[src/rtl/risc_pkg.sv]
// Shared definitions for the 16-bit RISC core: bus widths, the HALT opcode
// and the fetch-stage state encoding.
package risc_pkg;

  localparam int ADDR_W  = 8;
  localparam int INSTR_W = 16;

  // Opcode in IR[15:12] that stops instruction fetch.
  localparam logic [3:0] HALT_OP = 4'hF;

  typedef enum logic [2:0] {
    FS_IDLE   = 3'd0,
    FS_REQ    = 3'd1,
    FS_WAIT   = 3'd2,
    FS_HOLD   = 3'd3,
    FS_HALTED = 3'd4
  } fetch_state_e;

endpackage

[src/rtl/instr_fetch.sv]
// Instruction fetch stage: reads the word at PC_addr from synchronous
// instruction memory, latches it into IR and hands it to the decoder over a
// valid/ready handshake. Strobes PC_inc once per non-HALT fetch and parks in
// HALTED after a HALT opcode has been consumed.
module instr_fetch #(
  parameter int         ADDR_W  = risc_pkg::ADDR_W,
  parameter int         INSTR_W = risc_pkg::INSTR_W,
  parameter logic [3:0] HALT_OP = risc_pkg::HALT_OP
) (
  input  logic               clk,
  input  logic               clr,
  input  logic               fetch_en,
  input  logic [ADDR_W-1:0]  PC_addr,
  output logic               PC_inc,
  output logic               PC_clr,
  output logic [ADDR_W-1:0]  imem_addr,
  output logic               imem_rd,
  input  logic [INSTR_W-1:0] imem_data,
  output logic [INSTR_W-1:0] IR,
  output logic [ADDR_W-1:0]  IR_addr,
  output logic               IR_valid,
  input  logic               IR_ready,
  output logic               halted
);

  import risc_pkg::*;

  fetch_state_e       state_q, state_d;
  logic [ADDR_W-1:0]  addr_q, addr_d;
  logic [INSTR_W-1:0] ir_q, ir_d;
  logic [ADDR_W-1:0]  ir_addr_q, ir_addr_d;
  logic               ir_valid_q, ir_valid_d;
  logic               halt_flag_q, halt_flag_d;
  logic               halted_q, halted_d;
  logic [3:0]         opcode;

  // The memory is always addressed by the PC; imem_rd qualifies the access.
  assign imem_addr = PC_addr;
  assign PC_clr    = clr;
  assign opcode    = imem_data[INSTR_W-1 -: 4];

  assign IR       = ir_q;
  assign IR_addr  = ir_addr_q;
  assign IR_valid = ir_valid_q;
  assign halted   = halted_q;

  // Next-state logic plus the two combinational strobes (PC_inc, imem_rd).
  always_comb begin
    state_d     = state_q;
    addr_d      = addr_q;
    ir_d        = ir_q;
    ir_addr_d   = ir_addr_q;
    ir_valid_d  = ir_valid_q;
    halt_flag_d = halt_flag_q;
    halted_d    = halted_q;
    PC_inc      = 1'b0;
    imem_rd     = 1'b0;

    case (state_q)
      FS_IDLE: begin
        if (fetch_en) state_d = FS_REQ;
      end
      FS_REQ: begin
        imem_rd = 1'b1;
        addr_d  = PC_addr;
        state_d = FS_WAIT;
      end
      FS_WAIT: begin
        ir_d       = imem_data;
        ir_addr_d  = addr_q;
        ir_valid_d = 1'b1;
        if (opcode != HALT_OP) begin
          PC_inc      = 1'b1;
          halt_flag_d = 1'b0;
        end else begin
          halt_flag_d = 1'b1;
        end
        state_d = FS_HOLD;
      end
      FS_HOLD: begin
        if (IR_ready) begin
          ir_valid_d = 1'b0;
          if (halt_flag_q) begin
            halted_d = 1'b1;
            state_d  = FS_HALTED;
          end else if (fetch_en) begin
            state_d = FS_REQ;
          end else begin
            state_d = FS_IDLE;
          end
        end
      end
      FS_HALTED: begin
        state_d = FS_HALTED;
      end
      default: begin
        state_d = FS_IDLE;
      end
    endcase

    // A clear in flight suppresses this cycle's strobes so the PC and
    // memory never see a half-finished fetch.
    if (clr) begin
      PC_inc  = 1'b0;
      imem_rd = 1'b0;
    end
  end

  // State, IR and address registers with synchronous clear.
  always_ff @(posedge clk) begin
    if (clr) begin
      state_q     <= FS_IDLE;
      addr_q      <= '0;
      ir_q        <= '0;
      ir_addr_q   <= '0;
      ir_valid_q  <= 1'b0;
      halt_flag_q <= 1'b0;
      halted_q    <= 1'b0;
    end else begin
      state_q     <= state_d;
      addr_q      <= addr_d;
      ir_q        <= ir_d;
      ir_addr_q   <= ir_addr_d;
      ir_valid_q  <= ir_valid_d;
      halt_flag_q <= halt_flag_d;
      halted_q    <= halted_d;
    end
  end

endmodule

[config.mk]
export PLATFORM = ihp-sg13g2
export DESIGN_NAME = instr_fetch
export DESIGN_NICKNAME = d
export VERILOG_FILES = /design/src/rtl/risc_pkg.sv /design/src/rtl/instr_fetch.sv
export SDC_FILE = /design/constraint.sdc
export NUM_CORES = 1
export LEC_CHECK = 0
export BUFFER_PORTS_ARGS = -buffer_cell sg13g2_buf_2
export CAP_MARGIN = 10
export CORE_UTILIZATION = 55
export DETAILED_ROUTE_END_ITERATION = 10
export GPL_TIMING_DRIVEN = 0
export PLACE_DENSITY = 0.84
export SETUP_SLACK_MARGIN = 0.5
export SLEW_MARGIN = 10
export SYNTH_ARGS = -nofsm -noshare
export SYNTH_HDL_FRONTEND = slang
export SYNTH_SLANG_ARGS = --single-unit
[constraint.sdc]
create_clock -name clk -period 2.7 [get_ports clk]
set_input_delay 0.54 -clock clk [delete_from_list [all_inputs] [get_ports clk]]
set_output_delay 0.54 -clock clk [all_outputs]
set_load 0.05 [all_outputs]
==> results of run 1 <==
## sequential cells by signal, indices dropped and copies added, names as in the netlist
name         flops
halt_flag_q      1
IR_addr          8
addr_q           8
IR              16
state_q          3
halted           1
IR_valid         1
## critical path, cell delays in order (launching register included)
cell and delay, ns:
dfrbpq_1 0.26, nor2b_1 0.14, buf_4 0.10, buf_1 0.18, nand2_1 0.19, nor3_1 0.13
buf_2 0.18
## power groups by stage
| stage | logic (mW) | registers (mW) | clock network [mW] |
|---|---|---|---|
| detailed placement | 0.178 | 0.812 | 0 |
| floorplan | 0.0969 | 0.836 | 0 |
| global route | 0.193 | 0.804 | 0.274 |
| global placement | 0.169 | 0.811 | 0 |
| finish | 0.179 | 0.803 | 0.247 |
| CTS | 0.179 | 0.803 | 0.254 |
## synth_stat cells, drive strengths merged (2+ instances only)
| cell type | instances |
|---|---|
| mux2 | 16 |
| a21oi | 20 |
| o21ai | 19 |
| nand3 | 17 |
| dfrbpq | 38 |
| nor2b | 29 |
| nand2 | 2 |
| buf | 23 |
| nor2 | 3 |
| nor3 | 3 |
| inv | 3 |
## routing by layer
metal	up-vias	wire length [um]	global-route usage, %
Metal1	850	-	-
Metal2	659	4071	21.85
Metal3	15	2754	11.14
Metal4	0	66	0
Metal5	-	0	0
## cell usage in the layout, fill, tap and decap left out
| cell | count |
|---|---|
| inv_2 | 1 |
| mux2_1 | 16 |
| nand2b_2 | 1 |
| nand2_1 | 2 |
| nor4_1 | 1 |
| nand3_1 | 17 |
| buf_2 | 66 |
| a21oi_1 | 20 |
| and4_1 | 1 |
| nor2b_1 | 27 |
| buf_1 | 29 |
| buf_8 | 4 |
| inv_1 | 4 |
| buf_4 | 10 |
| nor3_1 | 3 |
| nor2_1 | 2 |
| nor2_2 | 1 |
| nor2b_2 | 2 |
| and3_1 | 1 |
| nand4_1 | 1 |
| tiehi | 38 |
| o21ai_1 | 19 |
| dfrbpq_1 | 38 |
## final cells by class
cell class                      count  area (sq um)
Clock inverter                      2         10.89
Buffer                             23         244.9
Timing Repair Buffer               77         673.1
Multi-Input combinational cell    114          1199
Inverter                            3         18.14
Clock buffer                        9         130.6
Tie cell                           38         275.8
Fill cell                         266          1428
Sequential cell                    38          1862
## worst max path at each step
| stage | from | to | slack [ns] |
|---|---|---|---|
| after floorplan | clr | PC_inc | 0.98 |
| after global placement | clr | imem_rd | 0.95 |
| after detailed placement | clr | imem_rd | 0.80 |
| after CTS | state_q[1]$_SDFFE_PP0P_ | PC_inc | 0.78 |
| after global routing | state_q[1]$_SDFFE_PP0P_ | PC_inc | 0.64 |
| final | state_q[1]$_SDFFE_PP0P_ | PC_inc | 0.77 |
## through the flow
step                hold slack (ns)  cell area [sq um]  utilization (%)  power [mW]  setup WS (ns)
finish                       0.3055               4414            75.56       1.230         0.7671
CTS                          0.3043               4414            75.56       1.236         0.7760
global placement             0.2816               4171            71.40      0.9798         0.9491
floorplan                    0.2961               3600                -      0.9328         0.9761
global route                 0.3279               4414            75.56       1.272         0.6410
detailed placement           0.2841               4273            73.14      0.9902         0.7990
## cell families (layout without fill, tap and decap cells)
logic type / after synthesis / in the layout / share of synthesized area [%]
multiplexers: 16 / 16 / 8.715
AND/OR/NAND/NOR: 59 / 59 / 16.67
other: 1 / 38 / 0.2179
flip-flops: 38 / 38 / 55.88
buffers and inverters: 26 / 114 / 7.898
AO/OA/AOI/OAI: 39 / 39 / 10.62
==> flow_summary.toml, run 1 <==
[outcome]
run_status = "completed"

[floorplanning]
initial_core_util_pct = 57.02
core-area_sq_um = 5842
rows = 20
dieArea_sq_um = 12730
die_h_um = 112.8
io-pin-count = 65
dieWidth_um = 112.8
tap_cells = 0

[setup_path]
cp.arrival_ns = 1.39
worstPathMaxFanout = 8
end_kind = "primary output"
cp.required_ns = 2.16
crit_type = "reg2out"
r2r_cells = 7
critPathLaunchType = "flop"
r2r_setup_slack_ns = 1.40
r2r-start = "state_q[1]$_SDFFE_PP0P_"
r2r-end = "halt_flag_q$_SDFFE_PP0P_"

[routing]
wl_per_cell_um = 22.67
drt_first_pass_iters = 4
drtAntennaViolNets = 0
routed_wl_um = 6892
drc = 0
drt_iter0_drc = 74
vias_per_cell = 5.013
vias = 1524

[finish]
syn2layout_area_growth_pct = 32.52
final_layout_size_suffix_gt1_share_pct = 27.96
insertedDiodeCount = 0
finalNonFillerCells = 304
nets = 332

[sta]
period_minus_slack_ns = 1.933
fanout_violations = 0
worst_slew_pin_slew_ns = 0.2488
slew-limit-headroom_pct = 90.08
fmax_ghz = 0.5174
fin_crit_sh_pct = 71.59
hold_viol_final = 0
setup_viol = 0
setup_tns_ns = 0
rsz0062_at_grt = "no"
clock_skew_ns = 0.002685
slew_violations = 0

[clock_network]
root_buffer = "buf_4"
clkTransAtPathRegs_ns = 0.04
post_cts_hold_buffer_count = 0
cts_setup_buffers = 0
cts_tree = "built"
cts.sinks = 38
cts_buffers = 9
cts_resized = 0
cts_max_level = 3
clk_path_buf_depth = 2
insertion_delay_ns = 0.22

[worst_hold_path]
hold_depth = 2
worstHoldEndpoint = "IR[0]$_SDFFE_PP0P_"
worstHoldStart = "IR[0]$_SDFFE_PP0P_"
hold_path_class = "reg2reg"

[synthesis]
postSynthCellCount = 179
syn-mean-instance-area_sq_um = 18.61
netlist_area_sq_um = 3331
yosysTopAreaCell = "dfrbpq_1"
synth_cell_types = 23
yosys-top-cells-area = "dfrbpq_1 56%, mux2_1 8.7%, nor2b_1 7.4%"
ys_seq_area_share_pct = 55.88
synth_top_area_share_pct = 55.88
ys.warnings.count = 1
synth-main-ff-cell = "dfrbpq_1"
ys_ff_latch = 38

[global_routing]
grt-ovfl-total = 0
grt_pass1_vias = 1695
grt_max_degree = 9
antenna_found_initial = 0
grt_pass1_wl_um = 10890
grt_usage_pct = 7.906

[power]
internal_power_mw = 0.9916
seqPwrFrac_pct = 65.3
p_leak_nw = 115.6
p_switching_mw = 0.2380
pwr-share-clk_pct = 20.1
p_sw_share_pct = 19.35
irDropWorstVdd_v = 0.002450
powerDensity_nw_per_um2 = 278.6
pwr-share-comb_pct = 14.6

[place]
gp_congestion = 0.5052
dp.cells = 293
io_buffers = 63
dp_hpwl_um = 5498

[run]
max_cap_viol_count = 0
Note: power is estimated with default switching activity, not from simulation.
==> run 2: changes to the inputs <==
--- a/config.mk
+++ b/config.mk
@@ -5,12 +5,13 @@
 export SDC_FILE = /design/constraint.sdc
 export NUM_CORES = 1
 export LEC_CHECK = 0
+export ABC_AREA = 1
 export BUFFER_PORTS_ARGS = -buffer_cell sg13g2_buf_2
 export CAP_MARGIN = 10
-export CORE_UTILIZATION = 55
+export CORE_UTILIZATION = 51
 export DETAILED_ROUTE_END_ITERATION = 10
 export GPL_TIMING_DRIVEN = 0
-export PLACE_DENSITY = 0.84
+export PLACE_DENSITY = 0.8
 export SETUP_SLACK_MARGIN = 0.5
 export SLEW_MARGIN = 10
 export SYNTH_ARGS = -nofsm -noshare
==> constraint.sdc (replaced) <==
create_clock -name clk -period 1.95 [get_ports clk]
set_input_delay 0.39 -clock clk [delete_from_list [all_inputs] [get_ports clk]]
set_output_delay 0.39 -clock clk [all_outputs]
set_load 0.05 [all_outputs]
==> run 2 against run 1 <==
Power is 61% higher. Flip-flop and latch count did not move. Die area increased by 1.9%. Non-clock buffer count increased by 18. Wire length decreased by 3.7%. Synthesized cell count increased by 7.8%. First-iteration DRC count increased by 50%. Critical path type unchanged. Via count increased by 5.3%. Critical path depth up 2. Sequential power rose by 51%. Clock skew is 0.0038 ns higher.
==> flow_summary.toml, run 2 <==
[finish]
largest_register_ffs = 16
final_layout_size_suffix_gt1_share_pct = 28.24
layout.area.seq_sq_um = 1867
insertedDiodeCount = 0
final_common_cell = "buf_2"
final_cell_area_sq_um = 4538
multi_input_area_sq_um = 883.6
fillCellCount = 249
fin_util_pct = 76.72
syn2layout_area_growth_pct = 42.91
finalNonFillerCells = 340
nets = 368
final_cell_mix = "63 x buf_2, 42 x buf_1, 38 x tiehi, 38 x inv_1, 36 x a21oi_1"

[setup_path]
critPathLaunchType = "flop"
end_kind = "primary output"
crit_start = "state_q[0]$_SDFFE_PP0P_"
cp.required_ns = 1.56
crit_chain = "buf_1 -> nor2_2 -> nand2_2 -> buf_8 -> buf_8 -> buf_8 -> nor3_2 -> buf_8"
r2r_cells = 18
r2r-start = "state_q[0]$_SDFFE_PP0P_"
critical-path-max-stage-delay_ns = 0.21
worstPathMaxFanout = 8
r2r_setup_slack_ns = 0.46
crit_top_cell = "buf_8"
cp.arrival_ns = 1.10
r2r-end = "addr_q[2]$_SDFFE_PP0P_"
crit_type = "reg2out"
cp_slowest_cell = "dfrbpq_2"

[synthesis]
yosysTopAreaCell = "dfrbpq_1"
syn-mean-instance-area_sq_um = 16.45
postSynthCellCount = 193
synth_commonest_cells = "38 x dfrbpq_1, 37 x inv_1, 36 x a21oi_1"
yosys-top-cells-area = "dfrbpq_1 59%, a21oi_1 10%, o21ai_1 9.1%"
ys.warnings.count = 1
synthXorXnorAreaFrac_pct = 0
synthMuxAreaShare_pct = 0
netlist_area_sq_um = 3175
synth_top_area_share_pct = 58.63
synth.most_common_cell = "dfrbpq_1"
ys_ff_latch = 38
synth-main-ff-cell = "dfrbpq_1"
synth-compound-area-share_pct = 19.43
synth_cell_types = 18
yosys.area_share.simple_pct = 7.943
synth_comb_area_leader = "compound AO/OA/AOI/OAI gates"
ys_seq_area_share_pct = 58.63

[clock_network]
root_buffer = "buf_4"
cts_buffers = 9
post_cts_hold_buffer_count = 0
clk_path_buf_depth = 2
cts_tree = "built"
cts_max_level = 3
cts.sinks = 38
clkTransAtPathRegs_ns = 0.04
insertion_delay_ns = 0.22

[global_routing]
grtUsagemetal4_pct = 0
grt_pass1_vias = 1640
grt.busiest_layer = "Metal2"
use_metal2_pct = 20.04
grt_usage_pct = 7.335
antenna_found_initial = 0
grtUsagemetal3_pct = 10.45
grt-ovfl-total = 0
grt_pass1_wl_um = 10140
grt_max_degree = 9

[worst_hold_path]
hold_path_class = "reg2reg"
worstHoldStart = "IR[4]$_SDFFE_PP0P_"
worstHoldEndpoint = "IR[4]$_SDFFE_PP0P_"
hold_depth = 2

[floorplanning]
dieWidth_um = 113.9
dieArea_sq_um = 12970
tap_cells = 0
core-area_sq_um = 5915
rows = 20
die_h_um = 113.9
initial_core_util_pct = 53.68
io-pin-count = 65

[place]
detailed_place.area_sq_um = 4104
io_buffers = 64
dp_hpwl_um = 4933
gp_congestion = 0.4731
dp.cells = 304

[run]
max_cap_viol_count = 0

[sta]
slew-limit-headroom_pct = 92.07
fanout_violations = 0
fmax_ghz = 0.6709
fin_crit_sh_pct = 76.44
rsz0062_at_grt = "yes"
setup_tns_ns = 0
hold_viol_final = 0
period_minus_slack_ns = 1.491
worst_slew_pin_slew_ns = 0.1989
setup_viol = 0
slew_violations = 0
clock_skew_ns = 0.006458

[outcome]
run_status = "completed"

[power]
irDropWorstVdd_v = 0.003675
p_leak_nw = 118.9
power_mw = 1.983
powerDensity_nw_per_um2 = 437.0

[routing]
drt-metal2-wl_um = 3769
drt_iter0_drc = 111
routed_wl_um = 6635
route.metal3.wl_um = 2700
wl_per_cell_um = 19.51
vias = 1605
drtAntennaViolNets = 0
drt_first_pass_iters = 4
vias_per_cell = 4.721
dr_wl_metal4_um = 165
drc = 0
[run 2: cell types whose count changed in the layout (fill, tap and decap cells not counted), moves of 4 or more]
cell	before	now
inv_1	4	38
nor2b_1	27	3
a21oi_1	20	36
mux2_1	16	0
nand3_1	17	3
buf_1	29	42
o21ai_1	19	32
buf_8	4	10
nand2_1	2	8
nor2_1	2	6
[run 2: worst max-delay path, delay by kind of cell, from the launching register on]
| family | cells | cell delay, ns |
|---|---|---|
| buffers and inverters | 5 | 0.43 |
| DFF | 1 | 0.21 |
| and+or+nand+nor | 3 | 0.24 |
[run 2: logic make-up (layout without fill, tap and decap cells)]
logic type             count (synthesis)  in the layout
and+or+nand+nor                       29             29
DFF                                   38             38
other                                  1             38
AOI/OAI and AO/OA                     68             68
buffers and inverters                 57            167
[run 2: worst max path at each step]
stage | endpoint | depth (start not counted) | slack [ns]
floorplan | imem_rd | 3 | 0.67
global placement | imem_rd | 5 | 0.37
detailed placement | imem_rd | 6 | 0.29
CTS | PC_inc | 7 | 0.51
global route | addr_q[2]$_SDFFE_PP0P_ | 18 | 0.37
finish | PC_inc | 8 | 0.46
[run 2: power by group]
group	internal (mW)	total, mW	switching (mW)
combinational	0.168	0.433	0.265
clock	0.172	0.345	0.173
sequential	1.17	1.21	0.0307
total	1.51	1.98	0.468
[run 2: area by class of cell]
| cell class | instances | area share (%) |
|---|---|---|
| Tie cell | 38 | 6.078 |
| Clock inverter | 2 | 0.2399 |
| Multi-Input combinational cell | 97 | 19.47 |
| Buffer | 19 | 5.198 |
| Clock buffer | 9 | 2.879 |
| Sequential cell | 38 | 41.14 |
| Timing Repair Buffer | 99 | 20.27 |
| Inverter | 38 | 4.718 |
[run 2: metrics by stage]
stage / setup slack (ns) / hold slack, ns
CTS: 0.5057 / 0.2888
global placement: 0.3712 / 0.2744
detailed placement: 0.2889 / 0.2769
floorplan: 0.6673 / 0.3036
finish: 0.4594 / 0.2855
global route: 0.3654 / 0.3044
[run 2: layer usage]
layer / share of wire (%) / vias to the layer above
Metal3: 41 / 32
Metal1: - / 898
Metal4: 2.5 / 0
Metal5: 0 / -
Metal2: 57 / 675
[run 2: repair_timing]
| action | CTS | global route |
|---|---|---|
| endpoints found under the setup margin | 2 | 3 |
| setup buffers | 17 | 8 |
| resized for setup | 21 | 2 |
| cloned | 0 | 0 |
| pin swaps | 2 | 3 |
